The PDK used here is IHP SG13G2 with a modified .lib file: the timing, capacitance and power values were changed, while the .lef, .gds and wire RC files are unchanged. All results below are for the modified .lib, and differ from what the original PDK gives.

--- src/rtl/mac_job_sequencer.sv ---
`default_nettype none
// ============================================================================
// Module   : mac_job_sequencer
// Function : Runs N-term multiply-accumulate jobs on an external MAC datapath,
//            then returns the accumulator with a signed threshold flag.
// Revision : 1.0  initial release
// ============================================================================

module mac_job_sequencer #(
   parameter int DW      = 16,
   parameter int AW      = 40,
   parameter int TW      = 32,
   parameter int LEN_W   = 8,
   parameter int MAC_LAT = 1
) (
   input  logic             clk,
   input  logic             rst,
   input  logic             start,
   input  logic [LEN_W-1:0] len,
   input  logic [TW-1:0]    threshold,
   output logic             busy,
   output logic             err_len,
   input  logic             op_valid,
   input  logic [DW-1:0]    op_a,
   input  logic [DW-1:0]    op_b,
   output logic             op_ready,
   output logic             mac_ce,
   output logic             mac_sload,
   output logic [DW-1:0]    mac_a,
   output logic [DW-1:0]    mac_b,
   input  logic [AW-1:0]    mac_accum,
   output logic             res_valid,
   output logic [AW-1:0]    res_data,
   output logic             res_over
);

   // Drain counter must reach MAC_LAT, so it needs clog2(MAC_LAT+1) bits.
   localparam int DCW = (MAC_LAT < 2) ? 1 : $clog2(MAC_LAT + 1);

   typedef enum logic [1:0] {
      S_IDLE  = 2'd0,
      S_ACCUM = 2'd1,
      S_DRAIN = 2'd2,
      S_DONE  = 2'd3
   } state_t;

   state_t             state;
   state_t             state_next;

   logic [LEN_W-1:0]   len_q;
   logic [TW-1:0]      thr_q;
   logic [LEN_W-1:0]   cnt;
   logic               first;
   logic [DCW-1:0]     drain_cnt;

   logic               job_accept;
   logic               len_reject;
   logic               transfer;
   logic               last_beat;
   logic               capture;
   logic signed [AW-1:0] thr_ext;

   assign busy    = (state != S_IDLE);
   assign thr_ext = AW'($signed(thr_q));

   always_ff @(posedge clk) begin
      if (rst) begin
         state <= S_IDLE;
      end else begin
         state <= state_next;
      end
   end

   always_comb begin
      state_next = state;
      job_accept = 1'b0;
      len_reject = 1'b0;
      op_ready   = 1'b0;
      transfer   = 1'b0;
      last_beat  = 1'b0;
      capture    = 1'b0;
      case (state)
         S_IDLE: begin
            if (start) begin
               if (len != '0) begin
                  job_accept = 1'b1;
                  state_next = S_ACCUM;
               end else begin
                  len_reject = 1'b1;
               end
            end
         end
         S_ACCUM: begin
            op_ready  = (cnt < len_q);
            transfer  = op_valid & op_ready;
            last_beat = transfer && (cnt == len_q - 1'b1);
            if (last_beat) begin
               state_next = S_DRAIN;
            end
         end
         S_DRAIN: begin
            // The first DRAIN cycle carries the last beat's mac_ce, so the
            // accumulator is valid once MAC_LAT further cycles have passed.
            if (drain_cnt == DCW'(MAC_LAT)) begin
               capture    = 1'b1;
               state_next = S_DONE;
            end
         end
         S_DONE: begin
            state_next = S_IDLE;
         end
         default: begin
            state_next = S_IDLE;
         end
      endcase
   end

   always_ff @(posedge clk) begin
      if (rst) begin
         len_q     <= '0;
         thr_q     <= '0;
         cnt       <= '0;
         first     <= 1'b0;
         drain_cnt <= '0;
         err_len   <= 1'b0;
         mac_ce    <= 1'b0;
         mac_sload <= 1'b0;
         mac_a     <= '0;
         mac_b     <= '0;
         res_valid <= 1'b0;
         res_data  <= '0;
         res_over  <= 1'b0;
      end else begin
         err_len   <= len_reject;
         mac_ce    <= transfer;
         mac_sload <= transfer & first;
         res_valid <= capture;

         if (job_accept) begin
            len_q <= len;
            thr_q <= threshold;
            cnt   <= '0;
            first <= 1'b1;
         end

         if (transfer) begin
            mac_a <= op_a;
            mac_b <= op_b;
            first <= 1'b0;
            cnt   <= cnt + 1'b1;
         end

         if (last_beat) begin
            drain_cnt <= '0;
         end else if (state == S_DRAIN) begin
            drain_cnt <= drain_cnt + 1'b1;
         end

         if (capture) begin
            res_data <= mac_accum;
            res_over <= ($signed(mac_accum) > thr_ext);
         end
      end
   end

endmodule

`default_nettype wire

--- config.mk ---
export PLATFORM = ihp-sg13g2
export DESIGN_NAME = mac_job_sequencer
export DESIGN_NICKNAME = d
export VERILOG_FILES = /design/src/rtl/mac_job_sequencer.sv
export SDC_FILE = /design/constraint.sdc
export NUM_CORES = 1
export LEC_CHECK = 0
export ABC_AREA = 1
export BUFFER_PORTS_ARGS = -buffer_cell sg13g2_buf_2
export CORE_AREA = 24 24 173 176
export DETAILED_ROUTE_END_ITERATION = 8
export DIE_AREA = 0 0 197 200
export HOLD_SLACK_MARGIN = 0.08
export LIB_FILES = /design/modified/sg13g2_stdcell_typ_1p20V_25C.lib
export PLACE_DENSITY = 0.83
export SLEW_MARGIN = 20
export SYNTH_ARGS = -nofsm -noshare
export SYNTH_HDL_FRONTEND = slang
export SYNTH_SLANG_ARGS = --single-unit
export TNS_END_PERCENT = 20
--- constraint.sdc ---
create_clock -name clk -period 2.57 [get_ports clk]
set_input_delay 0.3855 -clock clk [delete_from_list [all_inputs] [get_ports clk]]
set_output_delay 0.3855 -clock clk [all_outputs]
set_load 0.01 [all_outputs]
--- ihp-sg13g2_excerpts/config.mk ---
# From ihp-sg13g2/config.mk (excerpt)
# The design's config.mk overrides what is set with ?=.
export DONT_USE_CELLS += \
sg13g2_lgcp_1 \
sg13g2_sighold \
sg13g2_slgcp_1 \
sg13g2_dfrbp_2
export CORE_MARGIN ?= 17.5
export PLACE_DENSITY ?= 0.65
export MIN_ROUTING_LAYER    ?= Metal2
export MAX_ROUTING_LAYER    ?= Metal5
--- ihp-sg13g2_excerpts/tech.lef ---
# From ihp-sg13g2/lef/sg13g2_tech.lef (excerpt)
LAYER Metal1
  TYPE ROUTING ;
  DIRECTION HORIZONTAL ;
  PITCH 0.42 ;
  WIDTH 0.16 ;
END Metal1
LAYER Metal2
  TYPE ROUTING ;
  DIRECTION VERTICAL ;
  PITCH 0.48 ;
  WIDTH 0.20 ;
END Metal2
LAYER Metal3
  TYPE ROUTING ;
  DIRECTION HORIZONTAL ;
  PITCH 0.42 ;
  WIDTH 0.20 ;
END Metal3
LAYER Metal4
  TYPE ROUTING ;
  DIRECTION VERTICAL ;
  PITCH 0.48 ;
  WIDTH 0.20 ;
END Metal4
LAYER Metal5
  TYPE ROUTING ;
  DIRECTION HORIZONTAL ;
  PITCH 0.42 ;
  WIDTH 0.20 ;
END Metal5
# From ihp-sg13g2/lef/sg13g2_stdcell.lef (excerpt)
SITE CoreSite
  CLASS CORE ;
  SIZE 0.48 BY 3.78 ;
END CoreSite
--- ihp-sg13g2_excerpts/setRC.tcl ---
# From ihp-sg13g2/setRC.tcl (excerpt)
# Resistance in kohm and capacitance in pF, per um of wire. Final timing uses extracted values instead.
set_layer_rc -layer Metal2 -resistance 2.53519E-03 -capacitance 1.69121E-04
set_layer_rc -layer Metal3 -resistance 1.54329E-03 -capacitance 1.82832E-04
set_layer_rc -layer Metal4 -resistance 6.31424E-04 -capacitance 1.66454E-04
set_layer_rc -layer Metal5 -resistance 6.84051E-04 -capacitance 8.57431E-05
set_wire_rc -signal -resistance 2.07259E-03 -capacitance 1.73072E-04
set_wire_rc -clock -resistance 2.48603E-03 -capacitance 1.44812E-04
--- ihp-sg13g2_excerpts/modified/cells.lib ---
/* Modified .lib (not the original IHP SG13G2 values) */
/* Excerpt of the modified library that the flow read. It holds, for a selection of cell families,
   the type with the most instances after synthesis. Some cells of the worst setup path after
   synthesis are included. Delay tables are given for some arcs of that path, cut to the rows and
   columns near its slews and loads. The other tables are samples, cut to their first index points.
   Other cells, attributes and tables are omitted. */
/* /design/modified/sg13g2_stdcell_typ_1p20V_25C.lib (modified) */
library (sg13g2_stdcell_typ_1p20V_25C) {
  delay_model : table_lookup;
  capacitive_load_unit (1,pf);
  leakage_power_unit : "1pW";
  time_unit : "1ns";
  voltage_unit : "1V";
  nom_voltage : 1.2;
  power_lut_template (POWER_7x7ds1) {
    variable_1 : input_transition_time;
    variable_2 : total_output_net_capacitance;
  }
  lu_table_template (TIMING_DELAY_7x7ds1) {
    variable_1 : input_net_transition;
    variable_2 : total_output_net_capacitance;
  }
  power_lut_template (passive_POWER_7x1ds1) {
    variable_1 : input_transition_time;
  }
  cell (sg13g2_a21oi_1) {
    area : 9.072;
    cell_leakage_power : 85.8578;
    pin (Y) {
      direction : "output";
      function : "!((A1*A2)+B1)";
      timing () {
        related_pin : "A1";
        timing_sense : negative_unate;
        timing_type : combinational;
        cell_rise (TIMING_DELAY_7x7ds1) {
          index_1 ("0.0186, 0.0966, 0.174");
          index_2 ("0.001, 0.0234, 0.039");
          values ( \
            "0.0544158, 0.207295, 0.311734", \
            "0.0842714, 0.244948, 0.349878", \
            "0.100614, 0.276604, 0.38287" \
          );
        }
      }
    }
    pin (A1) {
      direction : "input";
      capacitance : 0.00295364;
    }
    pin (A2) {
      direction : "input";
      capacitance : 0.0029885;
    }
    pin (B1) {
      direction : "input";
      capacitance : 0.00282072;
    }
  }
  cell (sg13g2_and2_1) {
    area : 9.072;
    cell_leakage_power : 167.884;
    pin (X) {
      direction : "output";
      function : "(A*B)";
      timing () {
        related_pin : "A";
        timing_sense : positive_unate;
        timing_type : combinational;
        cell_rise (TIMING_DELAY_7x7ds1) {
          index_1 ("0.0186, 0.0966");
          index_2 ("0.001, 0.0234, 0.039");
          values ( \
            "0.0510491, 0.104013, 0.137664", \
            "0.0758351, 0.129549, 0.163141" \
          );
        }
      }
    }
    pin (A) {
      direction : "input";
      capacitance : 0.00216118;
    }
    pin (B) {
      direction : "input";
      capacitance : 0.0021557;
    }
  }
  cell (sg13g2_buf_1) {
    area : 7.2576;
    cell_leakage_power : 116.936;
    pin (X) {
      direction : "output";
      function : "A";
      timing () {
        related_pin : "A";
        timing_sense : positive_unate;
        timing_type : combinational;
        cell_rise (TIMING_DELAY_7x7ds1) {
          index_1 ("0.0186, 0.0966, 0.174");
          index_2 ("0.001, 0.0234, 0.039");
          values ( \
            "0.0457248, 0.10609, 0.14618", \
            "0.0763364, 0.13729, 0.177445", \
            "0.095485, 0.157117, 0.197196" \
          );
        }
      }
    }
    pin (A) {
      direction : "input";
      capacitance : 0.00187861;
    }
  }
  cell (sg13g2_dfrbpq_1) {
    area : 48.9888;
    cell_leakage_power : 745.353;
    pin (Q) {
      direction : "output";
      function : "IQ";
      timing () {
        related_pin : "CLK";
        timing_sense : non_unate;
        timing_type : rising_edge;
        cell_rise (TIMING_DELAY_7x7ds1) {
          index_1 ("0.0186, 0.0966");
          index_2 ("0.001, 0.0234, 0.039");
          values ( \
            "0.129739, 0.183891, 0.219844", \
            "0.160923, 0.215553, 0.251601" \
          );
        }
      }
    }
    pin (CLK) {
      direction : "input";
      capacitance : 0.0026312;
      internal_power () {
        rise_power (passive_POWER_7x1ds1) {
          index_1 ("0.0186, 0.0966, 0.174");
          values ( \
            "0.0114887, 0.0110869, 0.0111144" \
          );
        }
      }
    }
    pin (D) {
      direction : "input";
      capacitance : 0.00134864;
    }
    pin (RESET_B) {
      direction : "input";
      capacitance : 0.00483233;
    }
    ff (IQ,IQN) {
      clear : "RESET_B'";
      clocked_on : "CLK";
      next_state : "D";
    }
  }
  cell (sg13g2_inv_1) {
    area : 5.4432;
    cell_leakage_power : 42.2121;
    pin (Y) {
      direction : "output";
      function : "!(A)";
      timing () {
        related_pin : "A";
        timing_sense : negative_unate;
        timing_type : combinational;
        cell_rise (TIMING_DELAY_7x7ds1) {
          index_1 ("0.0186, 0.0966, 0.174");
          index_2 ("0.001, 0.0234, 0.039");
          values ( \
            "0.0261172, 0.107819, 0.162734", \
            "0.0505884, 0.161771, 0.218874", \
            "0.0628133, 0.204508, 0.268271" \
          );
        }
      }
    }
    pin (A) {
      direction : "input";
      capacitance : 0.0026954;
    }
  }
  cell (sg13g2_nand2_1) {
    area : 7.2576;
    cell_leakage_power : 85.3079;
    pin (Y) {
      direction : "output";
      function : "!(A*B)";
      timing () {
        related_pin : "B";
        timing_sense : negative_unate;
        timing_type : combinational;
        cell_fall (TIMING_DELAY_7x7ds1) {
          index_1 ("0.0186, 0.0966, 0.174");
          index_2 ("0.001, 0.0234");
          values ( \
            "0.0326066, 0.119203", \
            "0.0555158, 0.153506", \
            "0.0687932, 0.182614" \
          );
        }
      }
      internal_power () {
        related_pin : "B";
        rise_power (POWER_7x7ds1) {
          index_1 ("0.0186, 0.0966");
          index_2 ("0.001, 0.0234");
          values ( \
            "0.0012468, 0.0013411", \
            "0.00114929, 0.00125409" \
          );
        }
      }
    }
    pin (A) {
      direction : "input";
      capacitance : 0.00239532;
    }
    pin (B) {
      direction : "input";
      capacitance : 0.00247184;
    }
  }
  cell (sg13g2_nor2_1) {
    area : 7.2576;
    cell_leakage_power : 56.388;
    pin (Y) {
      direction : "output";
      function : "!(A+B)";
      timing () {
        related_pin : "B";
        timing_sense : negative_unate;
        timing_type : combinational;
        cell_fall (TIMING_DELAY_7x7ds1) {
          index_1 ("0.0186, 0.0966");
          index_2 ("0.001, 0.0234, 0.039");
          values ( \
            "0.0184285, 0.0619421, 0.0908972", \
            "0.0362851, 0.100616, 0.13204" \
          );
        }
      }
    }
    pin (A) {
      direction : "input";
      capacitance : 0.00310149;
    }
    pin (B) {
      direction : "input";
      capacitance : 0.00297744;
    }
  }
  cell (sg13g2_nor2b_1) {
    area : 9.072;
    pin (Y) {
      direction : "output";
      function : "!(A+!B_N)";
      timing () {
        related_pin : "A";
        timing_sense : negative_unate;
        timing_type : combinational;
        cell_rise (TIMING_DELAY_7x7ds1) {
          index_1 ("0.0186, 0.0966, 0.174");
          index_2 ("0.001, 0.0234, 0.039");
          values ( \
            "0.0296705, 0.141194, 0.216935", \
            "0.0489334, 0.170822, 0.24666", \
            "0.0593177, 0.198914, 0.275948" \
          );
        }
      }
    }
    pin (A) {
      direction : "input";
      capacitance : 0.00298195;
    }
    pin (B_N) {
      direction : "input";
      capacitance : 0.00231125;
    }
  }
  cell (sg13g2_nor3_1) {
    area : 9.072;
    pin (Y) {
      direction : "output";
      function : "!(A+B+C)";
      timing () {
        related_pin : "C";
        timing_sense : negative_unate;
        timing_type : combinational;
        cell_rise (TIMING_DELAY_7x7ds1) {
          index_1 ("0.0186, 0.0966");
          index_2 ("0.001, 0.0234");
          values ( \
            "0.0461748, 0.214959", \
            "0.0671395, 0.239669" \
          );
        }
      }
    }
    pin (A) {
      direction : "input";
      capacitance : 0.0030712;
    }
    pin (B) {
      direction : "input";
      capacitance : 0.00308271;
    }
    pin (C) {
      direction : "input";
      capacitance : 0.00295674;
    }
  }
  cell (sg13g2_o21ai_1) {
    area : 9.072;
    cell_leakage_power : 108.91;
    pin (Y) {
      direction : "output";
      function : "!((A1+A2)*B1)";
      timing () {
        related_pin : "A1";
        timing_sense : negative_unate;
        timing_type : combinational;
        cell_rise (TIMING_DELAY_7x7ds1) {
          index_1 ("0.0186, 0.0966");
          index_2 ("0.001, 0.0234, 0.039");
          values ( \
            "0.0681783, 0.2281, 0.337604", \
            "0.0972553, 0.261153, 0.370945" \
          );
        }
      }
      internal_power () {
        related_pin : "B1";
        rise_power (POWER_7x7ds1) {
          index_1 ("0.0186, 0.0966");
          index_2 ("0.001, 0.0234");
          values ( \
            "0.00162257, 0.00211461", \
            "0.00147563, 0.00188848" \
          );
        }
      }
    }
    pin (A1) {
      direction : "input";
      capacitance : 0.00259609;
    }
    pin (A2) {
      direction : "input";
      capacitance : 0.00257226;
    }
    pin (B1) {
      direction : "input";
      capacitance : 0.00247142;
    }
  }
  cell (sg13g2_tiehi) {
    area : 7.2576;
    cell_leakage_power : 69.6793;
    pin (L_HI) {
      direction : "output";
      function : "1";
    }
  }
  cell (sg13g2_xnor2_1) {
    area : 14.5152;
    cell_leakage_power : 128.546;
    pin (Y) {
      direction : "output";
      function : "!(A^B)";
      timing () {
        related_pin : "A";
        timing_sense : non_unate;
        timing_type : combinational;
        cell_rise (TIMING_DELAY_7x7ds1) {
          index_1 ("0.0186, 0.0966");
          index_2 ("0.001, 0.0234, 0.039");
          values ( \
            "0.0576599, 0.1976, 0.292928", \
            "0.0868541, 0.231698, 0.327412" \
          );
        }
      }
    }
    pin (A) {
      direction : "input";
      capacitance : 0.004385;
    }
    pin (B) {
      direction : "input";
      capacitance : 0.00396888;
    }
  }
}
(results with the modified .lib)
=== Word-level counts from Yosys, hierarchy flattened ===
Cells that the tools add are included.

* Multiplexer cells: 16
* Bitwise gates (word level): 4
* $add $sub $neg: 3
* Order comparisons: 2
* Divide/modulo/power cells: 0
* Eq/ne operators: 8
* Shifts and indexed selects: 0
* Reductions and logical operators: 9
* Multiply operators: 0

{| class="wikitable"
|+ Operator list
! kind !! number
|-
| 40-bit by 32-bit greater-than comparator with 1-bit output || 1
|-
| 8-bit 2-to-1 mux || 2
|-
| 1-bit 2-to-1 mux || 9
|-
| 8-bit by 1-bit adder with 8-bit output (second input constant) || 1
|-
| 8-bit equality test || 1
|-
| 8-bit < comparator || 1
|-
| 2-bit 2-to-1 mux || 4
|-
| 2-bit != test (second input constant) || 4
|-
| 2-bit case mux with 4 select lines || 1
|-
| 8-bit nonzero test || 1
|-
| 8-bit by 1-bit subtractor with 8-bit output (second input constant) || 1
|-
| 2-bit equality test (second input constant) || 2
|-
| 4-bit AND reduction || 1
|-
| 2-bit nonzero test || 2
|-
| 2-bit OR reduction || 2
|-
| 3-bit OR reduction || 1
|-
| 1-bit AND || 2
|-
| 2-bit by 1-bit equality test with 1-bit output (second input constant) || 1
|-
| 2-bit zero test || 1
|-
| 1-bit NOT || 2
|-
| 1-bit adder (second input constant) || 1
|-
| 1-bit logical AND || 1
|}

* Memories kept: 0
* Output and inout bits: 79
* Flip-flop bits (word level): 129
* Bits in read-only memories: 0
* Latch bits: 0
* Bits in writable memories: 0
* Logic and storage cells: 56
* Input bits: 116

=== Longest topological paths before layout ===
* Depth in word-level cells: 6
* Mapped depth: 18
* Gate-level depth less buffers: 18

=== Worst setup path before layout ===
Ideal clock, no wire load.

* Path type: input to register
* Start: input mac_accum[11]
* End: register res_over
* Setup time: 96 ps
* Data arrival time: 1073 ps
* Data required time: 2474 ps
* Setup slack: 1400 ps
* Path buffers: 0
* Cell stages on the path: 17
* Cell sequence: inv_1 -> nor2_1 -> nor2_1 -> nand2_1 -> nor3_1 -> nand2_1 -> nor2b_1 -> nand2_1 -> nand2_1 -> nand2_1 -> nand2_1 -> nand2_1 -> nand2_1 -> nand2_1 -> nand2_1 -> nand2_1 -> nand2_1

* Word-level cells in the longest chain between the ends: 1

{| class="wikitable"
|+ RTL lines
! item !! RTL line !! text
|-
| start, declared || 31 || <nowiki>input logic [AW-1:0] mac_accum,</nowiki>
|-
| 40-bit by 32-bit greater-than comparator with 1-bit output || 161 || <nowiki>res_over <= ($signed(mac_accum) > thr_ext);</nowiki>
|-
| end signal, assigned || 161 ||
|-
| end, declared || 34 || <nowiki>output logic res_over</nowiki>
|}

Every way passes these cells.
A chain may end at the register's enable or synchronous reset.

=== Worst setup path after layout ===
* Start: register cnt[1]
* End: register mac_a[1]

* Word-level cells in the longest chain between the ends: 3

{| class="wikitable"
|+ RTL lines
! item !! RTL line !! text
|-
| start, declared || 52 || <nowiki>logic [LEN_W-1:0] cnt;</nowiki>
|-
| start signal, assigned || 150 || <nowiki>cnt <= cnt + 1'b1;</nowiki>
|-
| 8-bit < comparator || 94 || <nowiki>op_ready = (cnt < len_q);</nowiki>
|-
| 1-bit AND || 95 || <nowiki>transfer = op_valid & op_ready;</nowiki>
|-
| 1-bit 2-to-1 mux || 82 || <nowiki>case (state)</nowiki>
|-
| end signal, assigned || 147 || <nowiki>mac_a <= op_a;</nowiki>
|-
| end, declared || 29 || <nowiki>output logic [DW-1:0] mac_a,</nowiki>
|}

Every way passes these cells.

=== The excerpt's cells in the synthesized netlist ===
{| class="wikitable"
|+ Instances and area
! cell type !! number !! area (um^2)
|-
| nand2_1 || 135 || 979.8
|-
| inv_1 || 135 || 734.8
|-
| dfrbpq_1 || 129 || 6319.6
|-
| o21ai_1 || 128 || 1161.2
|-
| a21oi_1 || 52 || 471.7
|-
| nor2_1 || 49 || 355.6
|-
| buf_1 || 20 || 145.2
|-
| nor3_1 || 16 || 145.2
|-
| nor2b_1 || 12 || 108.9
|-
| xnor2_1 || 8 || 116.1
|-
| and2_1 || 7 || 63.5
|-
| tiehi || 1 || 7.3
|-
| types not in the excerpt (17) || 121 || 1371.3
|-
| total || 813 || 11980.1
|}

=== Slew, load and delay along the worst setup path after synthesis ===
Ideal clock, no wire load.

* Path type: input to register
* Input arrival: 0.3855 ns

{| class="wikitable"
|+ Arcs
! cell type !! pins !! transitions !! slew at the input (ns) !! fanout !! load (pF) !! arc delay (ns) !! arrival at the output (ns)
|-
| inv_1 || A -> Y || fall -> rise || 0.0000 || 3 || 0.0082 || 0.0441 || 0.4296
|-
| nor2_1 || B -> Y || rise -> fall || 0.0474 || 1 || 0.0031 || 0.0299 || 0.4595
|-
| nor2_1 || A -> Y || fall -> rise || 0.0206 || 2 || 0.0055 || 0.0579 || 0.5174
|-
| nand2_1 || A -> Y || rise -> fall || 0.0535 || 1 || 0.0029 || 0.0455 || 0.5629
|-
| nor3_1 || C -> Y || fall -> rise || 0.0332 || 2 || 0.0048 || 0.0786 || 0.6416
|-
| nand2_1 || A -> Y || rise -> fall || 0.0846 || 2 || 0.0058 || 0.0678 || 0.7093
|-
| nor2b_1 || A -> Y || fall -> rise || 0.0523 || 1 || 0.0026 || 0.0461 || 0.7554
|-
| nand2_1 || B -> Y || rise -> fall || 0.0395 || 1 || 0.0024 || 0.0442 || 0.7996
|-
| nand2_1 || A -> Y || fall -> rise || 0.0263 || 1 || 0.0024 || 0.0270 || 0.8266
|-
| nand2_1 || A -> Y || rise -> fall || 0.0216 || 1 || 0.0024 || 0.0342 || 0.8608
|-
| nand2_1 || A -> Y || fall -> rise || 0.0298 || 1 || 0.0024 || 0.0279 || 0.8887
|-
| nand2_1 || A -> Y || rise -> fall || 0.0218 || 1 || 0.0024 || 0.0342 || 0.9230
|-
| nand2_1 || A -> Y || fall -> rise || 0.0300 || 1 || 0.0024 || 0.0280 || 0.9510
|-
| nand2_1 || A -> Y || rise -> fall || 0.0237 || 1 || 0.0024 || 0.0348 || 0.9858
|-
| nand2_1 || A -> Y || fall -> rise || 0.0317 || 1 || 0.0024 || 0.0284 || 1.0142
|-
| nand2_1 || A -> Y || rise -> fall || 0.0250 || 1 || 0.0024 || 0.0352 || 1.0494
|-
| nand2_1 || A -> Y || fall -> rise || 0.0257 || 1 || 0.0013 || 0.0238 || 1.0732
|}

* Data arrival time: 1.0732 ns
* Data required time: 2.4736 ns
* Setup slack: 1.4004 ns

(results with the modified .lib)
==> summary.log <==
INFO  setup_path     start_kind=flip-flop
INFO  clock_tree     cts-root-buf=sg13g2_buf_8
INFO  setup_path     crit_fanout=8
INFO  timing         unrepaired_setup_endpoints_after_global_routing=false
INFO  setup_path     timing.critical_path.required=2.77ns
INFO  yosys          synth_top_area_share=0.5275
INFO  route          drc_violation_count_after_routing=0
INFO  route          drt-initial-drc-count=465
INFO  setup_path     setup.worst_path.start=cnt[1]
INFO  placement      hpwlAfterDp=22240um
INFO  die            chipHeight=200um
INFO  layout         layout.cells.most_common=sg13g2_buf_2
INFO  timing         worst_pin_slew=0.2486ns
INFO  power_and_ir_drop max-vdd-ir-drop=5505uV
INFO  global_routing globalRouteTotalUtil=0.09330
INFO  route          antenna_left=0
INFO  route          postRouteWirelength=27310um
INFO  clock_tree     cts_buffer_depth=3
INFO  timing         post-route-min-period=1.561ns
INFO  timing         worst_slew_margin_rel=0.9009
INFO  layout         diodes=0
INFO  layout         final_net_count=1309
INFO  die            core=21940um2
INFO  clock_tree     clk-insertion-delay-late=0.31ns
INFO  clock_tree     worst_setup_hold_path_clk_slew=0.02ns
INFO  yosys          yosysWarningCount=1
INFO  die            boundaryPins=195
INFO  worst_hold_path hp-class=in -> reg
INFO  global_routing global_route_wire_length_before_repair=41210um
INFO  die            num_rows=39
INFO  yosys          synth.distinct_cells=29
INFO  yosys          syn_inst=813
INFO  yosys          post_synthesis_instance_area=11980um2
INFO  layout         most-common-layout-cells=196 x sg13g2_buf_2, 136 x sg13g2_inv_1, 135 x sg13g2_nand2_1
INFO  power_and_ir_drop power_density=373.8nW/um2
INFO  yosys          post-synth-top-area-cell=sg13g2_dfrbpq_1
INFO  worst_hold_path worstHoldStart=op_a[5]
INFO  timing         layout_setup_ws=1.009ns
INFO  route          drtPass1Iterations=5
INFO  layout         layout.filler_cells=1024
INFO  global_routing grt_overflow=0
INFO  clock_tree     post_cts_resize_count=0
INFO  die            tapCellCount=0
INFO  setup_path     timing.rr.start=cnt[1]
INFO  timing         hold_viol=0
INFO  setup_path     critPathArrivalTime=1.76ns
INFO  clock_tree     clock_sink_count=129
INFO  die            initial_utilization=0.5462
INFO  outcome        run_status=finished with violations
INFO  global_routing antenna_violations_before_repair=0
INFO  route          route.detailed.vias_per_inst=5.103
INFO  die            die_width=197um
INFO  layout         layout-area-overhead-vs-synth=34.35%
INFO  die            die_area=39400um2
INFO  setup_path     crit_slowest_cell=sg13g2_buf_1
INFO  layout         share_of_cells_above_drive_strength_1=0.2517
INFO  yosys          ys_top_cells_by_area=sg13g2_dfrbpq_1 53%, sg13g2_o21ai_1 9.7%, sg13g2_nand2_1 8.2%
INFO  setup_path     endpoint_kind=flip-flop
INFO  power_and_ir_drop power.static_leakage=551.0nW
INFO  placement      portBuffers=194
INFO  clock_tree     cts.repair_timing.setup_buffer_count=0
INFO  timing         fmax=640.4MHz
INFO  outcome        violations=fanout limit
INFO  clock_tree     tritoncts=built
INFO  clock_tree     tritoncts.num_buffers=49
INFO  placement      preCtsSetupSlack=0.9046ns
INFO  timing         finalCritPeriodShare=0.6076
INFO  placement      finalWeightedCongestion=0.5600
INFO  route          vias=6083
INFO  setup_path     cell_by_cell_trace_of_the_critical_path=inv_4, nor2_2, nor3_2, nor2_2, nor2_2, o21ai_1, nand2_1, nand2_2, nand2_2, nand2_2, nor2b_2, inv_2, nor2_2, buf_1, buf_1, nand2_2, o21ai_1
INFO  clock_tree     htree_num_levels=5
INFO  timing         max_fanout_violation_count=1
INFO  yosys          synth_seq_area_share=0.5275
INFO  setup_path     cpPeakStageDelay=0.22ns
INFO  timing         fin_setup_tns=0ns
INFO  yosys          synth.avg_cell_area=14.74um2
INFO  setup_path     critical_path_class=reg -> reg
INFO  timing         final.setup_skew=0.004874ns
INFO  yosys          synth_seq_cells=129
INFO  global_routing first_global_vias=6151
INFO  global_routing pin_count_of_the_biggest_net_entering_global_routing=17
INFO  job            drv.max_cap_violation_count=0
INFO  timing         setup-violations-final=0
INFO  timing         drv_slew=0
INFO  route          wl_per_cell=22.91um
INFO  clock_tree     post_cts_hold_buffer_count=0
[cells in the mapped netlist (all sizes together)]
master,n
nand2,172
inv,145
dfrbpq,129
o21ai,128
nor2,55
a21oi,52
buf,34
nor3,17
nand3,13
nor2b,13
a22oi,9
nand2b,8
xnor2,8
and2,7
nor4,7
nand3b,4
nand4,4
xor2,4
and3,3
tiehi,1
[through the flow]
stage / utilization / total power [W] / hold slack (ns) / std cells / area [um2]
final: 0.7337 / 0.006017 / 0.2207 / 1192 / 16100
after global routing: 0.7337 / 0.006204 / 0.1939 / 1192 / 16100
after CTS: 0.7337 / 0.006036 / 0.2012 / 1192 / 16100
after detailed placement: 0.6649 / 0.003350 / 0.2363 / 1142 / 14590
after global placement: 0.6649 / 0.003337 / 0.2324 / 1142 / 14590
after floorplan: - / 0.003204 / 0.2292 / 941 / 12910
[worst max-delay path: cells and delay by family (launching register included)]
family                 cells  cell delay [ns]
and+or+nand+nor           11             0.66
buffers and inverters      4             0.52
DFF                        1             0.17
AOI/OAI and AO/OA          2             0.10
[final timing paths]
check	depth (start not counted)	endpoint	slack, ns
worst min-delay path	3	mac_a[5]	0.22
worst min register to register	2	res_data[36]	0.24
worst max-delay path	17	mac_a[1]	1.01
worst max register to register	17	mac_a[1]	1.01
[area by class of cell]
cell class                      count  area, um2  share of cell area
Tie cell                          129      936.2             0.05817
Timing Repair Buffer              235       2061              0.1281
Sequential cell                   129       6320              0.3926
Clock inverter                      1      5.443           0.0003382
Multi-Input combinational cell    504       4454              0.2767
Inverter                          145      814.7             0.05061
Clock buffer                       49       1504             0.09345
[report_power, final]
part	total (W)	internal, W	switching [W]
clock network	0.00268	0.00200	0.000675
logic	0.000373	0.000148	0.000225
registers	0.00297	0.00294	0.0000305
total	0.00602	0.00509	0.000930
[per-layer routing]
metal	track usage	routed length, um
Metal5	0	0
Metal4	0.002280	903
Metal3	0.1373	11270
Metal2	0.2470	15140
[sequential cells by signal (all words and copies together), names as in the netlist, 2 cells and up]
name and flops:
cnt 8, mac_a 16, res_data 40, thr_q 32, len_q 8, state 2, mac_b 16
[kinds of logic (layout without fill, tap and decap cells)]
group,Yosys count,after routing,share of synthesized area
compound gates,189,189,0.1445
xor+xnor,12,12,0.01454
buf+inv,179,430,0.1001
flops,129,129,0.5275
other cells,1,129,0.0006058
simple gates,303,303,0.2128
No activity file was read; power rests on OpenSTA's default activity.
